## src/rtl/dec2ascii_fmt_pkg.sv

```systemverilog
// Shared types, ASCII constants and BCD helpers for the decimal-to-ASCII formatter.
package dec_fmt_pkg;

    localparam int BIN_W      = 25;
    localparam int BCD_DIGITS = 8;

    typedef enum logic [1:0] {
        ST_IDLE,
        ST_CONV_INT,
        ST_CONV_FRAC,
        ST_EMIT
    } fmt_state_e;

    typedef enum logic [2:0] {
        PH_SIGN,
        PH_INT,
        PH_DOT,
        PH_FRAC,
        PH_E,
        PH_ESIGN,
        PH_ETENS,
        PH_EUNITS
    } fmt_phase_e;

    localparam logic [7:0] ASCII_ZERO  = 8'h30;
    localparam logic [7:0] ASCII_MINUS = 8'h2D;
    localparam logic [7:0] ASCII_PLUS  = 8'h2B;
    localparam logic [7:0] ASCII_DOT   = 8'h2E;
    localparam logic [7:0] ASCII_E     = 8'h45;

    // True when any BCD digit at position k or above is nonzero.
    function automatic logic bcd_nonzero_above(input logic [4*BCD_DIGITS-1:0] digits, input int k);
        logic hit;
        hit = 1'b0;
        for (int i = 0; i < BCD_DIGITS; i++) begin
            if (i >= k) begin
                hit = hit | (digits[4*i +: 4] != 4'd0);
            end else begin
                hit = hit;
            end
        end
        return hit;
    endfunction

endpackage

```

## src/rtl/dec2ascii_fmt_bin2bcd_seq.sv

```systemverilog
// Iterative double-dabble: 25-bit binary to 8 BCD digits, one bit per cycle.
// The first shift happens on the start edge so done lands 25 cycles after start.
module bin2bcd_seq
    import dec_fmt_pkg::*;
(
    input  logic        clk,
    input  logic        rst,
    input  logic        start,
    input  logic [24:0] bin,
    output logic        busy,
    output logic        done,
    output logic [31:0] bcd
);

    logic [24:0] sh_r;
    logic [31:0] bcd_r;
    logic [4:0]  cnt_r;
    logic        busy_r;
    logic        done_r;
    logic [27:0] adj_s;

    // Add-3 correction on the seven low digits; the top digit never reaches 5 for 25-bit input.
    always_comb begin
        adj_s = 28'd0;
        for (int i = 0; i < 7; i++) begin
            adj_s[4*i +: 4] = (bcd_r[4*i +: 4] >= 4'd5) ? (bcd_r[4*i +: 4] + 4'd3) : bcd_r[4*i +: 4];
        end
    end

    // Load/shift sequencer with a one-cycle done pulse.
    always_ff @(posedge clk or posedge rst) begin
        if (rst) begin
            sh_r   <= 25'd0;
            bcd_r  <= 32'd0;
            cnt_r  <= 5'd0;
            busy_r <= 1'b0;
            done_r <= 1'b0;
        end else if (start) begin
            bcd_r  <= {31'd0, bin[24]};
            sh_r   <= {bin[23:0], 1'b0};
            cnt_r  <= 5'd24;
            busy_r <= 1'b1;
            done_r <= 1'b0;
        end else if (busy_r) begin
            bcd_r  <= {bcd_r[30:28], adj_s, sh_r[24]};
            sh_r   <= {sh_r[23:0], 1'b0};
            cnt_r  <= cnt_r - 5'd1;
            done_r <= (cnt_r == 5'd1);
            busy_r <= (cnt_r != 5'd1);
        end else begin
            done_r <= 1'b0;
        end
    end

    assign busy = busy_r;
    assign done = done_r;
    assign bcd  = bcd_r;

endmodule

```

## src/rtl/dec2ascii_fmt.sv

```systemverilog
// Streams a sign/integer/fraction/exponent triple as ASCII scientific notation,
// sharing one sequential binary-to-BCD converter for both numeric fields.
module dec2ascii_fmt #(
    parameter int FRAC_DIGITS = 2
) (
    input  logic        clk,
    input  logic        rst,
    input  logic        in_valid,
    output logic        in_ready,
    input  logic        in_sign,
    input  logic [24:0] nguyen,
    input  logic [24:0] le,
    input  logic [5:0]  luythua,
    output logic        out_valid,
    input  logic        out_ready,
    output logic [7:0]  out_char,
    output logic        out_last,
    output logic        frac_ovf
);
    import dec_fmt_pkg::*;

    fmt_state_e  state_r;
    fmt_phase_e  phase_r, first_phase_s, next_phase_s, sel_phase_s;
    logic [2:0]  ptr_r, first_ptr_s, next_ptr_s, sel_ptr_s, lead_idx_s;
    logic        sign_r, ovf_flag_r;
    logic [24:0] le_r;
    logic [5:0]  exp_r;
    logic [31:0] int_bcd_r;
    logic        in_ready_r, out_valid_r, out_last_r, frac_ovf_r;
    logic [7:0]  out_char_r, char_s;
    logic [6:0]  exp_mag_s;
    logic [3:0]  exp_tens_s, exp_units_s;
    logic        accept_s, conv_start_s, conv_busy_s, conv_done_s;
    logic [24:0] conv_bin_s;
    logic [31:0] conv_bcd_s;

    assign accept_s     = in_valid & in_ready_r & (state_r == ST_IDLE);
    assign conv_start_s = (accept_s | ((state_r == ST_CONV_INT) & conv_done_s)) & ~conv_busy_s;
    assign conv_bin_s   = (state_r == ST_IDLE) ? nguyen : le_r;

    bin2bcd_seq u_bin2bcd (
        .clk   (clk),
        .rst   (rst),
        .start (conv_start_s),
        .bin   (conv_bin_s),
        .busy  (conv_busy_s),
        .done  (conv_done_s),
        .bcd   (conv_bcd_s)
    );

    // Highest nonzero integer digit; zero value maps to digit 0 so a single '0' prints.
    always_comb begin
        lead_idx_s = 3'd0;
        for (int i = 0; i < 8; i++) begin
            lead_idx_s = (int_bcd_r[4*i +: 4] != 4'd0) ? 3'(i) : lead_idx_s;
        end
    end

    // Exponent magnitude and tens/units split by compare-subtract.
    always_comb begin
        exp_mag_s = exp_r[5] ? (7'd0 - {exp_r[5], exp_r}) : {1'b0, exp_r};
        if (exp_mag_s >= 7'd30) begin
            exp_tens_s  = 4'd3;
            exp_units_s = 4'(exp_mag_s - 7'd30);
        end else if (exp_mag_s >= 7'd20) begin
            exp_tens_s  = 4'd2;
            exp_units_s = 4'(exp_mag_s - 7'd20);
        end else if (exp_mag_s >= 7'd10) begin
            exp_tens_s  = 4'd1;
            exp_units_s = 4'(exp_mag_s - 7'd10);
        end else begin
            exp_tens_s  = 4'd0;
            exp_units_s = 4'(exp_mag_s);
        end
    end

    // Character position sequencing: first position on EMIT entry, successor afterwards.
    always_comb begin
        first_phase_s = sign_r ? PH_SIGN : PH_INT;
        first_ptr_s   = sign_r ? 3'd0 : lead_idx_s;
        next_phase_s  = phase_r;
        next_ptr_s    = ptr_r;
        case (phase_r)
            PH_SIGN: begin
                next_phase_s = PH_INT;
                next_ptr_s   = lead_idx_s;
            end
            PH_INT: begin
                next_phase_s = (ptr_r == 3'd0) ? PH_DOT : PH_INT;
                next_ptr_s   = (ptr_r == 3'd0) ? 3'd0 : (ptr_r - 3'd1);
            end
            PH_DOT: begin
                next_phase_s = PH_FRAC;
                next_ptr_s   = 3'(FRAC_DIGITS - 1);
            end
            PH_FRAC: begin
                next_phase_s = (ptr_r == 3'd0) ? PH_E : PH_FRAC;
                next_ptr_s   = (ptr_r == 3'd0) ? 3'd0 : (ptr_r - 3'd1);
            end
            PH_E:      next_phase_s = PH_ESIGN;
            PH_ESIGN:  next_phase_s = PH_ETENS;
            PH_ETENS:  next_phase_s = PH_EUNITS;
            PH_EUNITS: next_phase_s = PH_EUNITS;
            default:   next_phase_s = PH_SIGN;
        endcase
        sel_phase_s = (state_r == ST_EMIT) ? next_phase_s : first_phase_s;
        sel_ptr_s   = (state_r == ST_EMIT) ? next_ptr_s : first_ptr_s;
    end

    // ASCII for the selected position; fraction digits are read from the idle converter.
    always_comb begin
        char_s = ASCII_ZERO;
        case (sel_phase_s)
            PH_SIGN:   char_s = ASCII_MINUS;
            PH_INT:    char_s = ASCII_ZERO + {4'd0, int_bcd_r[{sel_ptr_s, 2'b00} +: 4]};
            PH_DOT:    char_s = ASCII_DOT;
            PH_FRAC:   char_s = ASCII_ZERO + {4'd0, conv_bcd_s[{sel_ptr_s, 2'b00} +: 4]};
            PH_E:      char_s = ASCII_E;
            PH_ESIGN:  char_s = exp_r[5] ? ASCII_MINUS : ASCII_PLUS;
            PH_ETENS:  char_s = ASCII_ZERO + {4'd0, exp_tens_s};
            PH_EUNITS: char_s = ASCII_ZERO + {4'd0, exp_units_s};
            default:   char_s = ASCII_ZERO;
        endcase
    end

    // Control FSM with registered handshake and character outputs.
    always_ff @(posedge clk or posedge rst) begin
        if (rst) begin
            state_r     <= ST_IDLE;
            in_ready_r  <= 1'b0;
            out_valid_r <= 1'b0;
            out_char_r  <= 8'h00;
            out_last_r  <= 1'b0;
            frac_ovf_r  <= 1'b0;
            sign_r      <= 1'b0;
            le_r        <= 25'd0;
            exp_r       <= 6'd0;
            int_bcd_r   <= 32'd0;
            ovf_flag_r  <= 1'b0;
            phase_r     <= PH_SIGN;
            ptr_r       <= 3'd0;
        end else begin
            case (state_r)
                ST_IDLE: begin
                    if (accept_s) begin
                        sign_r     <= in_sign;
                        le_r       <= le;
                        exp_r      <= luythua;
                        in_ready_r <= 1'b0;
                        state_r    <= ST_CONV_INT;
                    end else begin
                        in_ready_r <= 1'b1;
                    end
                end
                ST_CONV_INT: begin
                    if (conv_done_s) begin
                        int_bcd_r <= conv_bcd_s;
                        state_r   <= ST_CONV_FRAC;
                    end
                end
                ST_CONV_FRAC: begin
                    if (conv_done_s) begin
                        ovf_flag_r  <= bcd_nonzero_above(conv_bcd_s, FRAC_DIGITS);
                        phase_r     <= first_phase_s;
                        ptr_r       <= first_ptr_s;
                        out_char_r  <= char_s;
                        out_valid_r <= 1'b1;
                        out_last_r  <= 1'b0;
                        frac_ovf_r  <= 1'b0;
                        state_r     <= ST_EMIT;
                    end
                end
                ST_EMIT: begin
                    if (out_valid_r & out_ready) begin
                        if (out_last_r) begin
                            out_valid_r <= 1'b0;
                            out_last_r  <= 1'b0;
                            frac_ovf_r  <= 1'b0;
                            in_ready_r  <= 1'b1;
                            state_r     <= ST_IDLE;
                        end else begin
                            phase_r    <= next_phase_s;
                            ptr_r      <= next_ptr_s;
                            out_char_r <= char_s;
                            out_last_r <= (next_phase_s == PH_EUNITS);
                            frac_ovf_r <= (next_phase_s == PH_EUNITS) & ovf_flag_r;
                        end
                    end
                end
                default: begin
                    state_r <= ST_IDLE;
                end
            endcase
        end
    end

    assign in_ready  = in_ready_r;
    assign out_valid = out_valid_r;
    assign out_char  = out_char_r;
    assign out_last  = out_last_r;
    assign frac_ovf  = frac_ovf_r;

endmodule

```

## config.mk

```make
export PLATFORM = asap7
export DESIGN_NAME = dec2ascii_fmt
export DESIGN_NICKNAME = d
export VERILOG_FILES = /design/src/rtl/dec2ascii_fmt_pkg.sv /design/src/rtl/dec2ascii_fmt_bin2bcd_seq.sv /design/src/rtl/dec2ascii_fmt.sv
export SDC_FILE = /design/constraint.sdc
export NUM_CORES = 1
export LEC_CHECK = 0
export ABC_AREA = 1
export BUFFER_PORTS_ARGS = -buffer_cell BUFx4_ASAP7_75t_R
export CORE_AREA = 1.2 1.2 18.2 18.4
export CORNER = TC
export DETAILED_ROUTE_END_ITERATION = 16
export DIE_AREA = 0 0 19.4 19.6
export PLACE_DENSITY = 0.76
export SETUP_SLACK_MARGIN = 40.0
export SYNTH_ARGS = -nofsm -noshare
export SYNTH_HDL_FRONTEND = slang
export SYNTH_SLANG_ARGS = --single-unit
```

## constraint.sdc

```tcl
# times in ps, capacitances in fF
create_clock -name clk -period 410 [get_ports clk]
set_input_delay 41 -clock clk [delete_from_list [all_inputs] [get_ports clk]]
set_output_delay 41 -clock clk [all_outputs]
set_load 2 [all_outputs]
```

==> qor.yml, run 1 <==
run_status: "finished, final reports clean"
r2r.worst_path.cells: 13
rsz0062_at_grt: "no"
timing.clock.skew_ps: 8.03
routed-via-count: 9329
route.detailed.drc: 0
placement.setup.worst_slack_ps: 30.8
synth.distinct_cells: 34
power_density_relative_to_cell_area_nw_per_um2: 4670
port-buffer-count: 71
floorplan.initialDensity_pct: 44.2
tritoncts.num_buffers: 17
report.final.hold_viol_count: 0
overflow: 0
setup.worst_path.end: "out_char[2]$_DFFE_PP0P_"
m4RoutedLength_um: 272
maxCapViolCount: 0
syn-instance-count: 948
wl_per_cell_um: 1.88
grt_util_all_layers_pct: 8.35
cts.clk_slew.worst_paths_ps: 19
critPathArrivalTime_ps: 424
clock_tree.root_cell: "BUFx4"
viasPerCell: 6.73
synth.cell_area_um2: 128
setup_ws_ps: 52.6
clock_latency_ps: 89
rows: 63
final_max_slew_viol_count: 0
wl_m3_um: 1290
fin_area_um2: 158
ff2ff_setup_slack_ps: 53
power_leakage_nw: 138
tritoncts: "built"
timing.fmax_mhz: 2800
yosys_register_bits: 147
die_area_um2: 380
clkSinkCount: 147
syn_area_per_cell_um2: 0.135
grt_start_max_net_pins: 148
hp-class: "in2reg"
sequential_element_share_of_the_synthesized_area_pct: 43.7
timing_worst_setup_path_type: "reg2reg"
yosys_warnings: 1
route.antenna.remaining_nets: 0
finish.net_count: 1308
detail_route.wirelength_um: 2600
area_growth_pct: 23.6
finalSetupViolCount: 0
route.layer.m2.wl_um: 972
totalPowerFinal_mw: 0.736
cts_htree_levels: 4
final_layout_size_suffix_gt1_share_pct: 24.6
top_layer_used: "M5"
grt_first_pass_wirelength_um: 4210
worst_slew_pin_slew_ps: 218
drt_first_pass_iters: 5
timing.slew.headroom_pct: 31.8
vdd_drop_max_mv: 2.50
y_dimension_of_the_die_um: 19.6
fillerInstances: 1386
ios: 73
placed_cell_area_um2: 143
final_cell_mix: "DFFASRHQNx1, TIEHIx1, NOR2x1"
setup.worst_path.end_class: "flop"
worstReg2RegStart: "int_bcd_r[26]$_DFFE_PP0P_"
timing.hold.ws_ps: 6.58
final.period_utilization_pct: 87.2
clock_path_buffers: 2
cp-startpoint: "int_bcd_r[26]$_DFFE_PP0P_"
num_antenna_cells: 0
core_ar_um2: 288
path_max_fanout: 14
chipWidth_um: 19.4
regToRegEndpoint: "out_char[2]$_DFFE_PP0P_"
place.gp.congestion: 0.561
fin_crit_ps: 357
finalSetupTns_ps: 0
drt_iter0_markers: 251
crit_required_ps: 476
grt_pass1_vias: 8476
dpl.hpwl_um: 1840
cp_startpoint_kind: "flop"
[routing by layer]
layer | up-vias | GRT usage (%)
M1 | 3604 | -
M2 | 5105 | 19.9
M3 | 561 | 16.7
M4 | 59 | 2.35
M5 | 0 | 1.88
M6 | 0 | 0
M7 | - | 0
[stage by stage]
step | utilization (%) | instances
3_3_place_gp | 49.6 | 1260
2_1_floorplan | - | 1094
4_1_cts | 53.8 | 1365
5_1_grt | 54.7 | 1386
6_report | 54.7 | 1386
3_5_place_dp | 49.6 | 1260
[cell usage after synthesis (all sizes together)]
cell type,n,area [um^2]
OR3,26,2.27
TIELO,1,0.0437
NAND3,2,0.321
AND4,4,0.408
OA211,15,1.75
NOR3,2,0.321
AO221,18,2.62
OA21,13,1.33
NOR2,135,11.9
TIEHI,1,0.0437
DFFASRHQN,147,55.7
OR2,1,0.0875
AND3,12,1.05
AND5,3,0.350
AND2,36,3.15
XNOR2,1,0.160
XOR2,10,1.60
OR4,2,0.204
NAND2,61,5.69
INV,142,6.36
AO22,30,3.94
AOI21,64,7.46
AO21,112,9.80
OA22,1,0.146
OAI21,43,5.02
AO32,17,1.98
BUF,49,3.92
[flip-flops by register name, indices dropped and copies added, names as in the netlist]
register and flops:
le_r 25, phase_r 3, out_valid 1, u_bin2bcd.busy 1
u_bin2bcd.cnt_r 5, state_r 2, u_bin2bcd.sh_r 24, exp_r 6
u_bin2bcd.bcd 32, ovf_flag_r 1, out_last 1, in_ready 1
frac_ovf 1, ptr_r 3, sign_r 1, u_bin2bcd.done 1
out_char 7, int_bcd_r 32
[what timing repair did]
| action | 4_1_cts | 5_1_grt |
|---|---|---|
| hold endpoints to repair | 38 | 4 |
| pin swaps | 1 | 2 |
| setup buffers | 4 | 16 |
| setup endpoints to repair | 4 | 4 |
| resized for setup | 1 | 3 |
| hold buffers | 69 | 3 |
[cell type report]
cell class	instances	area, um^2	share of cell area [%]
multi-input combinational	608	61.5	39.0
timing repair buffer	183	17.2	10.9
tie	148	6.47	4.11
tap	126	3.67	2.33
clock inverter	15	3.34	2.12
inverter	142	6.42	4.07
clock buffer	17	3.37	2.14
sequential	147	55.7	35.3
[report_power, final]
part           switching (mW)  internal, mW  leakage [nW]
Clock                   0.220         0.203          7.88
Combinational          0.0241        0.0249           107
Sequential                  0         0.263          23.3
[worst max-delay path, stage by stage, from the launching register on]
cell and delay (ps):
DFFASRHQNx1 75, AND2x2 35, NAND2x2 14, INVx2 13
NAND2x2 18, AOI21x1 13, OAI21x1 15, BUFx3 33
INVx4 27, AOI21x1 22, OAI21x1 16, AOI21x1 18
OAI21x1 18, AOI21x1 13
[how the worst min path moves through the flow]
| stage | from | end | slack [ps] | depth (start not counted) |
|---|---|---|---|---|
| 2_1_floorplan | le[15] | le_r[15]$_DFFE_PP0P_ | 49 | 1 |
| 3_3_place_gp | out_char[5]$_DFFE_PP0P_ | out_char[5]$_DFFE_PP0P_ | 58 | 1 |
| 3_5_place_dp | out_char[5]$_DFFE_PP0P_ | out_char[5]$_DFFE_PP0P_ | 59 | 1 |
| 4_1_cts | luythua[5] | exp_r[5]$_DFFE_PP0P_ | 0.1 | 3 |
| 5_1_grt | nguyen[10] | u_bin2bcd.sh_r[11]$_DFFE_PP0P_ | 1 | 3 |
| 6_report | nguyen[10] | u_bin2bcd.sh_r[11]$_DFFE_PP0P_ | 7 | 3 |
[cells by family after synthesis]
kind of cell	Yosys count	synth area share, %
buffers and inverters	191	8.05
other	2	0.0685
AOI/OAI and AO/OA	313	26.7
DFF	147	43.7
xor gates and xnor gates	11	1.38
and+or+nand+nor	284	20.2
No activity file was read; power rests on OpenSTA's default activity.
==> run 2, diff against run 1 <==
- PLACE_DENSITY: 0.76 -> 0.74
- clock period: 410 -> 340 ps (I/O delays scaled with it)
==> qor.yml, run 2 (synthesis gave the netlist of run 1 again) <==
run_status: "finished, final reports clean"
worstReg2RegStart: "phase_r[2]$_DFFE_PP0P_"
timing.slew.headroom_pct: 40.8  # +9.0 points
wl_per_cell_um: 1.91  # +1.7%
timing.fmax_mhz: 2980  # +6.6%
dpl.hpwl_um: 1940  # +5.5%
final_cell_mix: "DFFASRHQNx1, TIEHIx1, NOR2x1"
clock_path_buffers: 2  # unchanged
finalNonFillerCells: 1449  # +4.5%
timing_worst_setup_path_type: "reg2reg"
timing.critical_path.depth: 13  # unchanged
min_delay_worst_endpoint: "u_bin2bcd.sh_r[11]$_DFFE_PP0P_"
final_layout_size_suffix_gt1_share_pct: 28.9  # +4.3 points
final.period_utilization_pct: 98.6  # +11 points
num_antenna_cells: 0  # unchanged
cts.clk_slew.worst_paths_ps: 18  # about the same
ios: 73  # unchanged
finish.utilization_pct: 56.8  # +2.2 points
cpPeakStageDelay_ps: 69  # -6 ps
grt_start_max_net_pins: 65  # -56%
worst_slew_pin_slew_ps: 190  # -28.7 ps
combinational_power_share_pct: 6.6  # about the same
route.antenna.remaining_nets: 0  # unchanged
clkPwrFrac_pct: 56.9  # -0.6 points
r2r.worst_path.cells: 13  # unchanged
grt_pass1_vias: 9094  # +7.3%
power_leakage_nw: 154  # +12%
drt_iter0_markers: 165  # -34%
cp_startpoint_kind: "flop"
hp-class: "in2reg"
timing.hold.ws_ps: 2.93  # -3.65 ps
report.final.hold_viol_count: 0  # unchanged
switchingPower_mw: 0.262  # +7.3%
power.internal_mw: 0.610  # +24%
cell_chain_of_the_critical_path: "BUFx3 > NAND2x2 > NOR2x1 > OAI21x1 > AOI21x1 > AOI21x1 > INVx2 > BUFx6f > NAND2x1 > AOI21x1 > AOI21x1 > OAI21x1 > AOI21x1"
fin_crit_ps: 335  # -22.1 ps
maxCapViolCount: 0  # unchanged
totalPowerFinal_mw: 0.872  # +18%
finalSetupTns_ps: 0  # unchanged
overflow: 0  # unchanged
hold_path_depth: 3  # unchanged
vdd_drop_max_mv: 2.94  # +17%
drt_first_pass_iters: 5  # unchanged
regToRegEndpoint: "out_char[1]$_DFFE_PP0P_"
routed-via-count: 9766  # +4.7%
library_cell_appearing_most_often_on_the_critical_path: "AOI21x1"
timing.clock.skew_ps: 5.79  # -2.24 ps
port-buffer-count: 71  # unchanged
viasPerCell: 6.74  # +0.13%
y_dimension_of_the_die_um: 19.6  # unchanged
placedCellCount: 1312  # +4.1%
route.detailed.drc: 0  # unchanged
die_area_um2: 380  # unchanged
tritoncts.num_buffers: 17  # unchanged
path_buf_inv: 3  # unchanged
clock_latency_ps: 85  # -4 ps
hold_start: "nguyen[10]"
setup.worst_path.end_class: "flop"
finish.net_count: 1371  # +4.8%
clkSinkCount: 147  # unchanged
critPathArrivalTime_ps: 400  # -24 ps
worst_path_dominant_cell_family: "compound AO/OA/AOI/OAI gates"
core_ar_um2: 288  # unchanged
detail_route.wirelength_um: 2760  # +6.3%
path_max_fanout: 7  # -7
tritoncts: "built"
grt_util_all_layers_pct: 8.84  # +0.49 points
clock_tree.root_cell: "BUFx4"
power_density_relative_to_cell_area_nw_per_um2: 5320  # +14%
chipWidth_um: 19.4  # unchanged
grt_first_pass_wirelength_um: 4430  # +5.2%
switching_share_pct: 30.1  # -3.1 points
finalSetupViolCount: 0  # unchanged
floorplan.initialDensity_pct: 44.2  # unchanged
place.gp.congestion: 0.548  # -2.2%
cts_htree_levels: 4  # unchanged
crit_required_ps: 405  # -72 ps
ff2ff_setup_slack_ps: 5  # -48 ps
final_max_slew_viol_count: 0  # unchanged
rows: 63  # unchanged
critical-path-slowest-cell: "DFFASRHQNx1"
rsz0062_at_grt: "yes"
seqPwrFrac_pct: 36.5  # +0.7 points
area_growth_pct: 28.4
-- run 2: worst reg2reg max path, stage by stage (launching register included) --
cell	delay, ps
DFFASRHQNx1	69
BUFx3	30
NAND2x2	14
NOR2x1	19
OAI21x1	13
AOI21x1	17
AOI21x1	33
INVx2	21
BUFx6f	27
NAND2x1	17
AOI21x1	13
AOI21x1	15
OAI21x1	15
AOI21x1	12
-- run 2: metrics by stage --
step / setup slack [ps] / instance area, um^2
after floorplan: -2.10 / 134
after detailed placement: 0.502 / 148
after global placement: 1.58 / 148
after CTS: 5.55 / 162
final: 4.64 / 164
after global routing: -9.67 / 164
-- run 2: worst max-delay path by stage --
stage                              end  slack [ps]                      start
3_3_place_gp   out_char[3]$_DFFE_PP0P_           2     phase_r[2]$_DFFE_PP0P_
4_1_cts        out_char[1]$_DFFE_PP0P_           6     phase_r[2]$_DFFE_PP0P_
6_report       out_char[1]$_DFFE_PP0P_           5     phase_r[2]$_DFFE_PP0P_
5_1_grt        out_char[0]$_DFFE_PP0P_         -10     phase_r[2]$_DFFE_PP0P_
2_1_floorplan  out_char[0]$_DFFE_PP0P_          -2  int_bcd_r[26]$_DFFE_PP0P_
3_5_place_dp   out_char[3]$_DFFE_PP0P_         0.5     phase_r[2]$_DFFE_PP0P_
-- run 2: what timing repair did --
action,CTS,global route
gates resized for setup,19,12
pin swaps,9,3
endpoints found under the hold margin,82,2
setup buffers,14,10
endpoints found under the setup margin,51,46
gates cloned,6,1
hold buffers,72,2
-- run 2: routing by layer --
layer / up-vias / track usage (%) / routed length [um] / part of all wire, %
M7: - / 0 / 0 / 0
M6: 0 / 0 / 0 / 0
M5: 0 / 1.54 / 49 / 1.8
M4: 47 / 2.29 / 285 / 10
M3: 608 / 19.1 / 1440 / 52
M2: 5381 / 19.9 / 988 / 36
M1: 3730 / - / - / -
-- run 2: final cells by class --
cell class,count,area (um^2)
sequential,147,55.7
clock inverter,12,2.58
tie,148,6.47
multi-input combinational,608,62.1
fill,1399,125
clock buffer,20,3.95
tap,126,3.67
timing repair buffer,246,23.0
inverter,142,6.43
-- run 2: power groups by stage --
stage / sequential, mW / clock, mW / combinational (mW)
3_5_place_dp: 0.327 / 0 / 0.0424
5_1_grt: 0.318 / 0.518 / 0.0610
2_1_floorplan: 0.328 / 0 / 0.0198
3_3_place_gp: 0.327 / 0 / 0.0424
6_report: 0.318 / 0.496 / 0.0576
4_1_cts: 0.318 / 0.500 / 0.0560
==> run 3, diff against run 2 <==
- CELL_PAD_IN_SITES_DETAIL_PLACEMENT: default -> 0
- CELL_PAD_IN_SITES_GLOBAL_PLACEMENT: default -> 1
- PLACE_DENSITY: 0.74 -> 0.86
==> qor.yml, run 3 (synthesis gave the netlist of run 1 again) <==
run_status: "finished, final reports clean"
combinational_power_share_pct: 6.5  # about the same
place.gp.congestion: 0.542  # -1.1%
clkSinkCount: 147  # unchanged
grt_start_max_net_pins: 65  # unchanged
power_leakage_nw: 153  # -0.39%
totalPowerFinal_mw: 0.888  # +1.9%
timing_worst_setup_path_type: "reg2reg"
clock_path_buffers: 2  # unchanged
route.antenna.remaining_nets: 0  # unchanged
regToRegEndpoint: "out_char[2]$_DFFE_PP0P_"
critPathArrivalTime_ps: 399  # about the same
switchingPower_mw: 0.296  # +13%
route.detailed.drc: 0  # unchanged
setup_ws_ps: 6.57  # +1.93 ps
fin_crit_ps: 333  # -1.93 ps
cpPeakStageDelay_ps: 61  # -8 ps
overflow: 0  # unchanged
path_buf_inv: 5  # +2
hp-class: "in2async"
rsz0062_at_grt: "yes"
library_cell_appearing_most_often_on_the_critical_path: "AOI21x1"
cts_htree_levels: 4  # unchanged
setup.worst_path.end_class: "flop"
maxCapViolCount: 0  # unchanged
cell_chain_of_the_critical_path: "BUFx6f > NAND2x2 > INVx2 > NAND2x1 > NAND2x2 > NAND2x2 > INVx2 > AOI21x1 > INVx2 > BUFx6f > NAND2x1 > AOI21x1 > AOI21x1 > OAI21x1 > AOI21x1"
worst_slew_pin_slew_ps: 156  # -33.3 ps
area_growth_pct: 28.6
timing.slew.headroom_pct: 51.2  # +10 points
core_ar_um2: 288  # unchanged
drt_first_pass_iters: 4  # -1
vdd_drop_max_mv: 2.87  # -2.3%
report.final.hold_viol_count: 0  # unchanged
worst_path_dominant_cell_family: "buffers and inverters"
finish.utilization_pct: 56.9  # +0.076 points
r2r.worst_path.cells: 15  # +2
wl_per_cell_um: 1.90  # -0.45%
multi_input_comb_area_um2: 62.0  # -0.16%
viasPerCell: 6.68  # -0.90%
ios: 73  # unchanged
final-seq-area_um2: 55.7  # unchanged
switching_share_pct: 33.4  # +3.3 points
placement.setup.worst_slack_ps: -1.72  # -2.22 ps
worstReg2RegStart: "phase_r[2]$_DFFE_PP0P_"
clock_latency_ps: 87  # +2 ps
num_antenna_cells: 0  # unchanged
final.period_utilization_pct: 98.1  # -0.57 points
die_area_um2: 380  # unchanged
grt_first_pass_wirelength_um: 4420  # -0.18%
dpl.hpwl_um: 1960  # +1.3%
cp_startpoint_kind: "flop"
finalSetupTns_ps: 0  # unchanged
timing.fmax_mhz: 3000  # +0.58%
clock_tree.root_cell: "BUFx4"
final_layout_size_suffix_gt1_share_pct: 28.4  # -0.44 points
power_density_relative_to_cell_area_nw_per_um2: 5410  # +1.7%
power.internal_mw: 0.592  # -3.0%
ff2ff_setup_slack_ps: 7  # +2 ps
rows: 63  # unchanged
cts.clk_slew.worst_paths_ps: 20  # +2 ps
timing.clock.skew_ps: 6.94  # +1.15 ps
finalSetupViolCount: 0  # unchanged
tritoncts: "built"
seqPwrFrac_pct: 35.8  # -0.7 points
clkPwrFrac_pct: 57.8  # +0.9 points
placedCellCount: 1317  # +0.38%
chipWidth_um: 19.4  # unchanged
path_max_fanout: 8  # +1
fillerInstances: 1485  # +6.1%
grt_util_all_layers_pct: 8.86  # +0.020 points
drt_iter0_markers: 303  # +84%
grt_pass1_vias: 8776  # -3.5%
final_max_slew_viol_count: 0  # unchanged
critical-path-slowest-cell: "DFFASRHQNx1"
crit_required_ps: 406  # about the same
finish.net_count: 1367  # -0.29%
finalNonFillerCells: 1445  # -0.28%
y_dimension_of_the_die_um: 19.6  # unchanged
floorplan.initialDensity_pct: 44.2  # unchanged
port-buffer-count: 71  # unchanged
routed-via-count: 9651  # -1.2%
tritoncts.num_buffers: 17  # unchanged
final_cell_mix: "DFFASRHQNx1, TIEHIx1, NOR2x1"
detail_route.wirelength_um: 2740  # -0.72%
[run 3: cell count changes in the layout (fill, tap and decap cells not counted), sizes merged]
cell | previous run | this run
BUF | 266 | 259
CKINVDC | 6 | 9
[run 3: final cells by class]
type / instances / area share (%)
Timing Repair Buffer: 242 / 13.8
Multi-Input combinational cell: 608 / 37.7
Clock inverter: 15 / 2.29
Clock buffer: 17 / 2.05
Tie cell: 148 / 3.94
Sequential cell: 147 / 34.0
Tap cell: 126 / 2.24
Inverter: 142 / 3.94
[run 3: worst max path at each step]
stage	cells past startpoint	end	from	slack (ps)
detailed placement	14	out_char[3]$_DFFE_PP0P_	phase_r[2]$_DFFE_PP0P_	-2
global placement	14	out_char[3]$_DFFE_PP0P_	phase_r[2]$_DFFE_PP0P_	3
CTS	13	out_char[3]$_DFFE_PP0P_	int_bcd_r[13]$_DFFE_PP0P_	9
finish	15	out_char[2]$_DFFE_PP0P_	phase_r[2]$_DFFE_PP0P_	7
global route	15	out_char[0]$_DFFE_PP0P_	phase_r[2]$_DFFE_PP0P_	-7
floorplan	13	out_char[0]$_DFFE_PP0P_	int_bcd_r[26]$_DFFE_PP0P_	-2
[run 3: power groups by stage]
stage          clock network (mW)  registers (mW)  logic (mW)
2_1_floorplan                   0           0.328      0.0198
3_3_place_gp                    0           0.327      0.0423
3_5_place_dp                    0           0.327      0.0423
4_1_cts                     0.518           0.318      0.0564
5_1_grt                     0.534           0.317      0.0610
6_report                    0.513           0.318      0.0574
[run 3: through the flow]
stage	hold slack (ps)	area (um^2)
after global routing	0.568	164
after detailed placement	58.7	148
final	3.02	164
after global placement	58.2	148
after floorplan	41.9	134
after CTS	0.603	163
[run 3: layer usage]
metal  global-route usage, %  part of all wire [%]  routed length (um)
M2                      21.0                    38                1040
M3                      18.1                    50                1380
M4                      2.58                    10                 276
M5                      1.49                   1.6                  44
M6                         0                     0                   0
M7                         0                     0                   0
[run 3: worst reg2reg max path, delay by kind of cell, from the launching register on]
family                 cells  stage delay, ps
and+or+nand+nor            5              79
buffers and inverters      5              91
DFF                        1              61
AOI/OAI and AO/OA          5              83
[run 3: repair_timing]
| action | CTS | global route |
|---|---|---|
| resized for setup | 20 | 15 |
| hold buffers | 74 | 2 |
| hold endpoints to repair | 84 | 2 |
| gates cloned | 6 | 1 |
| setup buffers | 10 | 3 |
| pin swaps | 12 | 4 |
| endpoints found under the setup margin | 29 | 34 |
